$ cat src/rtl/shift_issue_queue.sv
// shift_issue_queue: DEPTH-entry rotate-command FIFO feeding a combinational rotator, with a registered valid/ready result.
// Ports: clk_i / rst_ni (async active-low) clock and reset;
//   in_valid_i, o_in_ready, in_data_i, in_s_i, in_right_i : upstream command handshake;
//   o_sh_data, o_sh_s, o_sh_right : head command to rotator, sh_y_i : rotator result back;
//   o_out_valid, out_ready_i, o_out_y : registered result handshake;
//   o_count : FIFO occupancy (output register not included).
// Optional: define SHIFT_ISSUE_OPCOUNT_EN to add o_ops_done, a 16-bit wrapping count of output handshakes.
module shift_issue_queue #(
  parameter int DEPTH = 4
) (
  input  logic                       clk_i,
  input  logic                       rst_ni,
  input  logic                       in_valid_i,
  output logic                       o_in_ready,
  input  logic [31:0]                in_data_i,
  input  logic [4:0]                 in_s_i,
  input  logic                       in_right_i,
  output logic [31:0]                o_sh_data,
  output logic [4:0]                 o_sh_s,
  output logic                       o_sh_right,
  input  logic [31:0]                sh_y_i,
  output logic                       o_out_valid,
  input  logic                       out_ready_i,
  output logic [31:0]                o_out_y,
`ifdef SHIFT_ISSUE_OPCOUNT_EN
  output logic [15:0]                o_ops_done,
`endif
  output logic [$clog2(DEPTH):0]     o_count
);
  localparam int AW = $clog2(DEPTH);
  localparam int CW = AW + 1;
  logic [31:0]   r_data  [DEPTH];
  logic [4:0]    r_s     [DEPTH];
  logic          r_right [DEPTH];
  logic [AW-1:0] r_wptr, r_rptr;
  logic [CW-1:0] r_count;
  logic          r_out_valid;
  logic [31:0]   r_out_y;
  logic          w_empty, w_push, w_cap;
  // Ready comes from registered occupancy only, so no combinational path from out_ready_i.
  assign w_empty     = (r_count == '0);
  assign o_in_ready  = (r_count != CW'(DEPTH));
  assign w_push      = in_valid_i && o_in_ready;
  assign w_cap       = !w_empty && (!r_out_valid || out_ready_i);
  assign o_sh_data   = w_empty ? 32'd0 : r_data[r_rptr];
  assign o_sh_s      = w_empty ? 5'd0  : r_s[r_rptr];
  assign o_sh_right  = w_empty ? 1'b0  : r_right[r_rptr];
  assign o_out_valid = r_out_valid;
  assign o_out_y     = r_out_y;
  assign o_count     = r_count;
  // Storage is not reset; the pointers and count define which entries are live.
  always_ff @(posedge clk_i) begin
    if (w_push) begin
      r_data[r_wptr]  <= in_data_i;
      r_s[r_wptr]     <= in_s_i;
      r_right[r_wptr] <= in_right_i;
    end
  end
  // DEPTH is a power of two, so the pointers wrap naturally.
  always_ff @(posedge clk_i or negedge rst_ni) begin
    if (!rst_ni) begin
      r_wptr      <= '0;
      r_rptr      <= '0;
      r_count     <= '0;
      r_out_valid <= 1'b0;
      r_out_y     <= 32'd0;
    end else begin
      if (w_push) r_wptr <= r_wptr + 1'b1;
      if (w_cap) r_rptr <= r_rptr + 1'b1;
      r_count <= r_count + CW'(w_push) - CW'(w_cap);
      if (w_cap) begin
        r_out_valid <= 1'b1;
        r_out_y     <= sh_y_i;
      end else if (out_ready_i) begin
        r_out_valid <= 1'b0;
      end
    end
  end
`ifdef SHIFT_ISSUE_OPCOUNT_EN
  logic [15:0] r_ops_done;
  assign o_ops_done = r_ops_done;
  always_ff @(posedge clk_i or negedge rst_ni) begin
    if (!rst_ni) r_ops_done <= 16'd0;
    else if (r_out_valid && out_ready_i) r_ops_done <= r_ops_done + 16'd1;
  end
`endif
endmodule

$ cat config.mk
export PLATFORM = ihp-sg13g2
export DESIGN_NAME = shift_issue_queue
export DESIGN_NICKNAME = d
export VERILOG_FILES = /design/src/rtl/shift_issue_queue.sv
export SDC_FILE = /design/constraint.sdc
export NUM_CORES = 1
export LEC_CHECK = 0
export BUFFER_PORTS_ARGS = -buffer_cell sg13g2_buf_1
export CORE_ASPECT_RATIO = 1.25
export CORE_MARGIN = 22
export CORE_UTILIZATION = 56
export CTS_BUF_LIST = sg13g2_buf_16
export CTS_CLUSTER_DIAMETER = 200
export CTS_CLUSTER_SIZE = 4
export DETAILED_ROUTE_END_ITERATION = 10
export HOLD_SLACK_MARGIN = 0.02
export PLACE_DENSITY = 0.82
export REMOVE_ABC_BUFFERS = 1
export SETUP_SLACK_MARGIN = 0.5
export SLEW_MARGIN = 25
export SYNTH_ARGS = -nofsm -noshare
export SYNTH_HDL_FRONTEND = slang
export SYNTH_SLANG_ARGS = --single-unit
$ cat constraint.sdc
create_clock -name clk_i -period 1.3 [get_ports clk_i]
set_input_delay 0.26 -clock clk_i [delete_from_list [all_inputs] [get_ports clk_i]]
set_output_delay 0.26 -clock clk_i [all_outputs]
set_load 0.05 [all_outputs]
==> results of run 1 <==
cells in the mapped netlist, types with 2 or more instances:
master	count
nand3_1	2
nor2b_1	39
dfrbpq_1	192
o21ai_1	2
mux2_2	8
and2_1	2
buf_4	6
xnor2_1	3
buf_1	7
nand2_1	6
nor2b_2	2
buf_2	10
nor2_1	2
nand2b_1	3
mux4_1	38
mux2_1	177
xor2_1	3
buf_8	14
buf_16	3
kinds of logic after synthesis:
kind of cell	count (synthesis)	synth area share (%)
AOI/OAI and AO/OA	4	0.290
xor gates and xnor gates	6	0.557
buffers and inverters	41	4.48
DFF	192	60.2
muxes	223	30.8
other	1	0.0464
and+or+nand+nor	61	3.60
per-layer routing:
layer	up-vias	wire, um
Metal4	0	838
Metal3	105	14200
Metal1	2776	-
Metal5	-	0
Metal2	2707	19300
flip-flops by register name, indices dropped and copies added, names as in the netlist:
name,count
o_out_valid,1
r_data,128
r_right,4
o_count,3
r_wptr,2
r_rptr,2
o_out_y,32
r_s,20
layout make-up:
class	instances	area [um2]
inverter	1	5.44
tie	152	1100
sequential	192	9420
fill	801	4960
clock buffer	49	2220
timing repair buffer	246	4300
multi-input combinational	294	5640
critical path, delay by kind of cell (launching register included):
kind,cells,cell delay [ns]
DFF,1,0.21
buffers and inverters,4,0.36
and+or+nand+nor,1,0.10
muxes,1,0.24
power by group through the flow:
| stage | Combinational [mW] | Sequential (mW) | Clock [mW] |
|---|---|---|---|
| 5_1_grt | 15.4 | 13.6 | 7.89 |
| 3_3_place_gp | 12.3 | 13.1 | 0 |
| 6_report | 14.8 | 13.3 | 7.63 |
| 2_1_floorplan | 7.11 | 14.0 | 0 |
| 3_5_place_dp | 12.5 | 13.2 | 0 |
| 4_1_cts | 14.1 | 13.2 | 7.59 |
repair_timing:
item,4_1_cts,5_1_grt
setup endpoints to repair,264,265
pin swaps,5,4
setup buffers,15,17
gates resized for setup,141,43
worst max path at each step:
stage	slack [ns]	depth (start not counted)	to	startpoint
finish	-0.17	6	o_sh_data[20]	r_rptr[0]
global route	-0.25	6	o_sh_data[20]	r_rptr[0]
global placement	0.09	4	o_sh_data[8]	r_rptr[1]
detailed placement	0.09	4	o_sh_data[8]	r_rptr[1]
floorplan	-1.03	4	r_rptr[1]	o_count[2]
CTS	-0.14	5	o_sh_data[17]	r_rptr[0]
stage by stage:
step / hold slack, ns / setup slack (ns)
final: 0.159 / -0.169
after global routing: 0.103 / -0.250
after CTS: 0.133 / -0.142
after detailed placement: 0.308 / 0.0879
after global placement: 0.302 / 0.0904
after floorplan: 0.281 / -1.03
==> key figures, run 1 <==
Synthesis
  – Synth cell types: 28
  – Synth top area share: 60.2%
  – Synth area leader: dfrbpq_1
  – Gate Count Post-Synth: roughly 530
  – Top cells by area, synth: dfrbpq_1 60%, mux2_1 21%, mux4_1 9.3%
  – Yosys Warn Count: 1
  – Cell Area, Synth: roughly 16000 um2
  – FF+latch count, synth: between 150 and 200
  – Most used DFF post-synth: dfrbpq_1
  – Seq/Total Area, Yosys: around three fifths
  – Mean Syn Cell Area: 29.6 um2

STA
  – Hold Fails Final Rpt: 0
  – Skew final: between 0.015 and 0.02 ns
  – Final setup margin: -0.169 ns
  – Period utilization: 113%
  – Final setup violation count: 38
  – Tightest Pin Transition: between 0.2 and 0.3 ns
  – Max Slew Vio Count: 0
  – RSZ-0062 raised after global routing: yes
  – Max-fanout violation count: 1
  – Fin crit period: around 1.5 ns
  – Rel. slew slack: between 80% and 90%
  – Setup TNS: -3.70 ns
  – Fmax: about 700 MHz

Clock network
  – Worst skew pair latency: 0.30 ns
  – CTS tree: done
  – H-Tree Depth: 5
  – Clk sinks: 192
  – Hold-fix buffers at CTS: 0
  – CTS Root Cell: buf_16
  – Clock Path Buffers: 3
  – Total CTS buffers: 49
  – Clock transition at the registers of the reported paths: about 0.020 ns

Power
  – Power share of the clock group: between 20% and 30%
  – Internal Pwr Total: 26.1 mW
  – Total power: 35.8 mW
  – Psw: about 9.7 mW
  – Combinational power share: roughly two fifths
  – Worst IR Drop VDD: 13.9 mV
  – PD cells: 1580 nW/um2
  – Lkg Pwr: 594 nW
  – Net Sw Frac: a little over a quarter
  – Sequential share of power: a little under two fifths

Detailed routing
  – Avg Vias per Cell: between 5 and 6
  – Final wirelength: between 30 and 40 mm
  – Routed vias: between 5000 and 6000
  – DRC: 0
  – Routed WL per cell: around 37 um
  – Drt pass-1 iters: 4
  – Post-DRT Antenna Nets: 0
  – Initial DRC count: ~300

Die
  – Width of the die: 193 um
  – Top-level I/O count: between 100 and 150
  – Starting Density: 56.5%
  – Tap cells: 0
  – Core area: between 20000 and 30000 um2
  – DIE HEIGHT: 231 um
  – Core Rows: a little under 50
  – DIE AREA: 44600 um2

Setup path
  – Required @ worst endpoint: around 1.0 ns
  – R2R cell count: 7
  – Start of the worst register-to-register path: o_count[0]
  – Worst reg2reg endpoint: r_data[2][6]
  – Biggest cell delay along the critical path: around 0.24 ns
  – Worst path cell trace: buf_16, buf_1, buf_8, mux4_1, nor2b_2, buf_8
  – Crit Path Class: reg -> out
  – Critical Path AT: 1.21 ns
  – Worst setup SP type: register
  – Crit path capture type: primary output
  – CP max FO: 8
  – Critical-path top delay cell: mux4_1
  – Most common cell on crit path: buf_8
  – Register-to-register setup slack: 0.14 ns

Hold path
  – HP Start: sh_y_i[5]
  – Hold EP: o_out_y[5]
  – Type of the most critical hold path: in -> reg
  – Hold Path Depth: 2

GRT
  – Initial antenna violation count: 0
  – All-Layer GR Usage: a little under 10%
  – First-pass GRT wire length: roughly 48 mm
  – Vias in the first global route: ~6000
  – Largest net degree at the start of global routing: 17
  – Busiest grt layer: Metal2
  – Metal2 Track Usage GR: between 20% and 30%
  – GRT overflow: 0
  – Metal3 Use GR: 14.7%
  – Metal4 usage: less than 1%

Status
  – Failing checks: fanout limit, setup timing
  – Status: finished, violations left

Layout
  – Post-Layout Cell Count: roughly 930
  – Ant diodes: 0
  – Layout cell share with drive strength beyond 1: between 20% and 30%
  – Synthesis-to-finish area growth: 45.2%
  – Most common cell after layout, fill and taps aside: dfrbpq_1
  – Net count, final: roughly 1000
  – Commonest non-fill, non-tap cells in the layout: 183 x dfrbpq_1, 177 x mux2_1, 152 x tiehi
  – Final Cell Area: ~23000 um2
  – Core Util, Final: ~80%

Placed design
  – Dpl cells: approximately 850
  – Gpl congestion: between 0.5 and 0.6
  – Placed cell areas: 18600 um2
  – IO Port Bufs: roughly 150
  – Dpl hpwl: between 20 and 25 mm

Job
  – Max Cap Viol: 0
(Power assumes the default switching activity.)
==> run 2: changes to the inputs <==
--- a/config.mk
+++ b/config.mk
@@ -5,16 +5,17 @@
 export SDC_FILE = /design/constraint.sdc
 export NUM_CORES = 1
 export LEC_CHECK = 0
+export ABC_CLOCK_PERIOD_IN_PS = 1300
 export BUFFER_PORTS_ARGS = -buffer_cell sg13g2_buf_1
 export CORE_ASPECT_RATIO = 1.25
 export CORE_MARGIN = 22
-export CORE_UTILIZATION = 56
+export CORE_UTILIZATION = 25
 export CTS_BUF_LIST = sg13g2_buf_16
 export CTS_CLUSTER_DIAMETER = 200
 export CTS_CLUSTER_SIZE = 4
 export DETAILED_ROUTE_END_ITERATION = 10
+export GPL_TIMING_DRIVEN = 0
 export HOLD_SLACK_MARGIN = 0.02
-export PLACE_DENSITY = 0.82
 export REMOVE_ABC_BUFFERS = 1
 export SETUP_SLACK_MARGIN = 0.5
 export SLEW_MARGIN = 25
==> key figures, run 2 (same netlist as run 1, synthesis figures left out) <==
STA
  – Period utilization: 112% (-1.2 points)
  – Max-fanout violation count: 1 (unchanged)
  – Setup TNS: -4.28 ns (-0.577 ns)
  – Hold Fails Final Rpt: 0 (unchanged)
  – RSZ-0062 raised after global routing: yes
  – Rel. slew slack: 90.0% (+0.64 points)
  – Tightest Pin Transition: 0.252 ns (-0.0161 ns)
  – Fmax: 688 MHz (+1.1%)
  – Max Slew Vio Count: 0 (unchanged)
  – Skew final: 0.0119 ns (-0.00596 ns)
  – Final setup violation count: 38 (unchanged)
  – Fin crit period: 1.45 ns (-0.0154 ns)
  – Final setup margin: -0.154 ns (+0.0154 ns)

Status
  – Failing checks: fanout limit, setup timing
  – Status: finished, violations left

Clock network
  – CTS tree: done
  – CTS Root Cell: buf_16
  – H-Tree Depth: 5 (unchanged)
  – Clock transition at the registers of the reported paths: 0.02 ns (about the same)
  – Total CTS buffers: 49 (unchanged)
  – Worst skew pair latency: 0.30 ns (about the same)
  – Clock Path Buffers: 3 (unchanged)
  – Hold-fix buffers at CTS: 0 (unchanged)
  – Clk sinks: 192 (unchanged)

Die
  – Top-level I/O count: 149 (unchanged)
  – Core Rows: 73 (+49%)
  – Tap cells: 0 (unchanged)
  – Width of the die: 268 um (+38%)
  – Core area: 61600 um2 (+120%)
  – DIE AREA: 86600 um2 (+94%)
  – DIE HEIGHT: 324 um (+40%)
  – Starting Density: 25.4% (-31 points)

Layout
  – Max FFs per register: 128 (unchanged)
  – Synthesis-to-finish area growth: 43.4%
  – Ant diodes: 0 (unchanged)
  – Post-Layout Cell Count: 923 (-1.2%)
  – Final Cell Area: 22400 um2 (-1.2%)
  – Biggest register: r_data
  – Most common cell after layout, fill and taps aside: dfrbpq_1
  – Net count, final: 999 (-1.1%)
  – Fillers: 3649 (+360%)
  – Commonest non-fill, non-tap cells in the layout: 182 x dfrbpq_1, 177 x mux2_1, 152 x tiehi
  – Layout cell share with drive strength beyond 1: 24.7% (+0.077 points)

Setup path
  – Biggest cell delay along the critical path: 0.19 ns (-0.05 ns)
  – Crit path capture type: primary output
  – Critical-path top delay cell: mux4_1
  – Worst setup SP type: register
  – Required @ worst endpoint: 1.04 ns (about the same)
  – CP max FO: 3 (-5)
  – Most common cell on crit path: buf_8
  – Critical Path AT: 1.19 ns (-0.02 ns)
  – Crit Path Class: reg -> out
  – Worst path cell trace: buf_8, buf_1, buf_2, buf_8, mux4_1, nor2b_2, buf_8

Job
  – Max Cap Viol: 0 (unchanged)

Placed design
  – Dpl cells: 843 (-1.2%)
  – Placed cell areas: 17500 um2 (-6.0%)
  – IO Port Bufs: 148 (unchanged)
  – Gpl congestion: 0.566 (+3.8%)
  – Dpl hpwl: 23.9 mm (+10%)

GRT
  – First-pass GRT wire length: 47.8 mm (-0.69%)
  – Initial antenna violation count: 0 (unchanged)
  – GRT overflow: 0 (unchanged)
  – All-Layer GR Usage: 5.08% (-4.6 points)
  – Vias in the first global route: 5886 (-2.3%)
  – Largest net degree at the start of global routing: 17 (unchanged)

Detailed routing
  – Drt pass-1 iters: 4 (unchanged)
  – Avg Vias per Cell: 5.58 (-6.7%)
  – Routed vias: 5150 (-7.8%)
  – Post-DRT Antenna Nets: 0 (unchanged)
  – Routed WL per cell: 35.7 um (-2.6%)
  – Final wirelength: 33.0 mm (-3.8%)
  – DRC: 0 (unchanged)
  – Initial DRC count: 142 (-53%)

Power
  – Lkg Pwr: 2690 nW (+350%)
  – Worst IR Drop VDD: 23.7 mV (+70%)
  – PD cells: 1590 nW/um2 (+0.54%)

Hold path
  – Type of the most critical hold path: in -> reg
==> run 2: cell types whose count changed in the layout (fill, tap and decap cells not counted), sizes merged <==
cell  change
buf      -11
==> run 2: through the flow <==
step | worst slack [ns] | hold WS, ns | util (%) | power (mW)
after floorplan | -1.03 | 0.281 | - | 21.1
after global placement | -2.28 | 0.296 | 27.8 | 23.3
after detailed placement | -0.914 | 0.308 | 28.4 | 23.5
after CTS | -0.204 | 0.0851 | 35.5 | 35.1
after global routing | -0.314 | 0.0635 | 36.4 | 36.9
final | -0.154 | 0.152 | 36.4 | 35.5
==> run 2: layer usage <==
metal	wire length (um)	GRT usage [%]	up-vias
Metal1	-	-	2754
Metal2	16600	11.4	2382
Metal3	16300	9.11	14
Metal4	85	0	0
Metal5	0	0	-
==> run 2: what timing repair did <==
action / in CTS / in global routing
setup buffers: 18 / 13
endpoints found under the hold margin: 0 / 0
pin swaps: 4 / 2
gates resized for setup: 325 / 59
setup endpoints to repair: 265 / 264
gates cloned: 0 / 0
==> run 2: cell type report <==
type,count,area [um2],area share [%]
clock buffers,49,2220,9.92
tie cells,152,1100,4.92
repair buffers,235,4000,17.8
flip-flops and latches,192,9420,42.0
inverters,1,5.44,0.0243
multi-input cells,294,5660,25.2
==> run 2: where the power goes <==
group | internal, mW | total [mW] | switching (mW)
clock | 5.46 | 7.66 | 2.20
sequential | 12.1 | 13.2 | 1.03
combinational | 8.52 | 14.7 | 6.20
total | 26.1 | 35.5 | 9.43
==> run 2: path summary, 6_finish.rpt <==
check | from | to | depth (start not counted) | slack [ns]
worst max-delay path | r_rptr[0] | o_sh_data[6] | 7 | -0.15
worst min-delay path | sh_y_i[8] | o_out_y[8] | 2 | 0.15
worst max register to register | o_count[0] | r_data[2][12] | 8 | 0.17
worst min register to register | r_data[1][16] | r_data[1][16] | 1 | 0.31
max in group asynchronous | rst_ni | r_wptr[1] | 3 | 0.63
min in group asynchronous | rst_ni | o_out_y[4] | 2 | 0.33
==> run 2: critical path, delay by kind of cell, from the launching register on <==
kind | cells | cell delay, ns
multiplexers | 1 | 0.19
buffers and inverters | 5 | 0.41
flip-flops | 1 | 0.18
AND/OR/NAND/NOR | 1 | 0.12
==> run 3: changes to the inputs <==
--- a/config.mk
+++ b/config.mk
@@ -5,7 +5,7 @@
 export SDC_FILE = /design/constraint.sdc
 export NUM_CORES = 1
 export LEC_CHECK = 0
-export ABC_CLOCK_PERIOD_IN_PS = 1300
+export ABC_CLOCK_PERIOD_IN_PS = 1600
 export BUFFER_PORTS_ARGS = -buffer_cell sg13g2_buf_1
 export CORE_ASPECT_RATIO = 1.25
 export CORE_MARGIN = 22
@@ -16,6 +16,7 @@
 export DETAILED_ROUTE_END_ITERATION = 10
 export GPL_TIMING_DRIVEN = 0
 export HOLD_SLACK_MARGIN = 0.02
+export PLACE_DENSITY = 0.43
 export REMOVE_ABC_BUFFERS = 1
 export SETUP_SLACK_MARGIN = 0.5
 export SLEW_MARGIN = 25
==> constraint.sdc (replaced) <==
create_clock -name clk_i -period 1.6 [get_ports clk_i]
set_input_delay 0.32 -clock clk_i [delete_from_list [all_inputs] [get_ports clk_i]]
set_output_delay 0.32 -clock clk_i [all_outputs]
set_load 0.005 [all_outputs]
==> key figures, run 3 (same netlist as run 1, synthesis figures left out) <==
Die
  – Width of the die: 268 um (unchanged)
  – DIE HEIGHT: 324 um (unchanged)
  – DIE AREA: 86600 um2 (unchanged)
  – Core area: 61600 um2 (unchanged)
  – Core Rows: 73 (unchanged)
  – Starting Density: 25.4% (unchanged)
  – Top-level I/O count: 149 (unchanged)
  – Tap cells: 0 (unchanged)

GRT
  – GRT overflow: 0 (unchanged)
  – All-Layer GR Usage: 5.15% (+0.073 points)
  – Largest net degree at the start of global routing: 17 (unchanged)
  – First-pass GRT wire length: 48.2 mm (+0.83%)
  – Initial antenna violation count: 0 (unchanged)
  – Vias in the first global route: 5863 (-0.39%)

Clock network
  – H-Tree Depth: 5 (unchanged)
  – CTS Root Cell: buf_16
  – Clock Path Buffers: 3 (unchanged)
  – Worst skew pair latency: 0.29 ns (about the same)
  – CTS tree: done
  – Clk sinks: 192 (unchanged)
  – Total CTS buffers: 49 (unchanged)
  – Clock transition at the registers of the reported paths: 0.02 ns (about the same)

STA
  – Max Slew Vio Count: 0 (unchanged)
  – Rel. slew slack: 89.8% (-0.15 points)
  – Hold Worst Slack: 0.216 ns (+0.0646 ns)
  – Skew final: 0.00742 ns (-0.00451 ns)
  – Final setup violation count: 0 (-100%)
  – Period utilization: around nine tenths
  – Max-fanout violation count: 1 (unchanged)
  – Tightest Pin Transition: 0.256 ns (+0.00374 ns)
  – Hold Fails Final Rpt: 0 (unchanged)
  – Fin crit period: roughly 1.4 ns
  – Fmax: slightly below 700 MHz
  – RSZ-0062 raised after global routing: yes

Hold path
  – Type of the most critical hold path: in -> reg

Layout
  – Most common cell after layout, fill and taps aside: dfrbpq_1
  – Max FFs per register: 128 (unchanged)
  – Sequential Area: 9410 um2 (about the same)
  – Ant diodes: 0 (unchanged)
  – Synthesis-to-finish area growth: 41.9%
  – Layout cell share with drive strength beyond 1: 21.0% (-3.7 points)
  – Biggest register: r_data
  – Area of the multi-input gates: 5570 um2 (-1.5%)
  – Fillers: 3749 (+2.7%)
  – Net count, final: 1023 (+2.4%)
  – Core Util, Final: 36.0% (-0.37 points)
  – Commonest non-fill, non-tap cells in the layout: 187 x dfrbpq_1, 177 x mux2_1, 152 x tiehi

Placed design
  – Gpl congestion: 0.563 (-0.46%)
  – Dpl hpwl: 24.1 mm (+0.99%)
  – IO Port Bufs: 148 (unchanged)

Detailed routing
  – Final wirelength: 33.5 mm (+1.6%)
  – Routed vias: 5132 (-0.35%)
  – Post-DRT Antenna Nets: 0 (unchanged)
  – Routed WL per cell: 35.4 um (-0.98%)
  – Avg Vias per Cell: 5.42 (-2.9%)
  – DRC: 0 (unchanged)
  – Drt pass-1 iters: 4 (unchanged)
  – Initial DRC count: 135 (-4.9%)

Setup path
  – Critical-path top delay cell: dfrbpq_2
  – Most common cell on crit path: buf_16
  – Crit Path Class: reg -> out
  – Worst path cell trace: buf_16, buf_16, mux4_1, nor2b_2, buf_2
  – Critical Path AT: 1.13 ns (-0.06 ns)
  – Crit path capture type: primary output
  – Required @ worst endpoint: 1.28 ns (+0.24 ns)
  – CP max FO: 8 (+5)
  – Worst setup SP type: register
  – Biggest cell delay along the critical path: 0.24 ns (+0.05 ns)

Power
  – Worst IR Drop VDD: 9.97 mV (-58%)
  – PD cells: 1140 nW/um2 (-28%)
  – Lkg Pwr: 2680 nW (-0.48%)

Status
  – Status: finished, violations left
  – Failing checks: fanout limit

Job
  – Max Cap Viol: 0 (unchanged)
[run 3: repair_timing]
item                                    CTS  global route
endpoints found under the setup margin  227           198
gates resized for setup                 206            56
hold buffers                              0             0
endpoints found under the hold margin     0             0
pin swaps                                 3             1
setup buffers                            23            32
[run 3: worst max-delay path: cells and delay by family (launching register included)]
family / cells / cell delay (ns)
buffers and inverters: 3 / 0.28
DFF: 1 / 0.24
muxes: 1 / 0.22
and+or+nand+nor: 1 / 0.09
[run 3: worst paths after layout]
kind,from,to,slack [ns],depth (start not counted)
worst max-delay path,r_rptr[0],o_sh_data[16],0.15,5
worst min-delay path,sh_y_i[8],o_out_y[8],0.22,2
worst max register to register,o_count[2],r_data[2][31],0.36,10
worst min register to register,r_wptr[0],r_wptr[0],0.30,1
max in group asynchronous,rst_ni,r_rptr[1],0.76,4
min in group asynchronous,rst_ni,o_out_y[6],0.32,2
[run 3: routing by layer]
| metal | routed length [um] | global-route usage [%] |
|---|---|---|
| Metal5 | 0 | 0 |
| Metal4 | 54 | 0 |
| Metal3 | 17500 | 9.55 |
| Metal2 | 15900 | 11.2 |
[run 3: stage by stage]
step                      std cells  total power [mW]  setup TNS (ns)  cell area (um2)  setup slack, ns
after floorplan                 639              15.1          -51.25            16000           -0.501
after CTS                       915              25.0               0            21200            0.105
final                           947              25.4               0            22200            0.154
after detailed placement        843              17.0          -39.53            17500           -0.472
after global routing            947              26.6               0            22200           0.0515
after global placement          787              17.4         -291.35            17100            -2.27
[run 3: area by class of cell]
cell class | count | share of cell area [%]
tie cells | 152 | 4.97
clock buffers | 49 | 10.0
flip-flops and latches | 192 | 42.4
inverters | 1 | 0.0245
repair buffers | 259 | 17.4
multi-input cells | 294 | 25.1
[run 3: power breakdown]
part           total [mW]  switching (mW)  internal (mW)
Sequential           10.6           0.788           9.84
Combinational        8.49            2.74           5.75
Clock                6.25            1.81           4.44
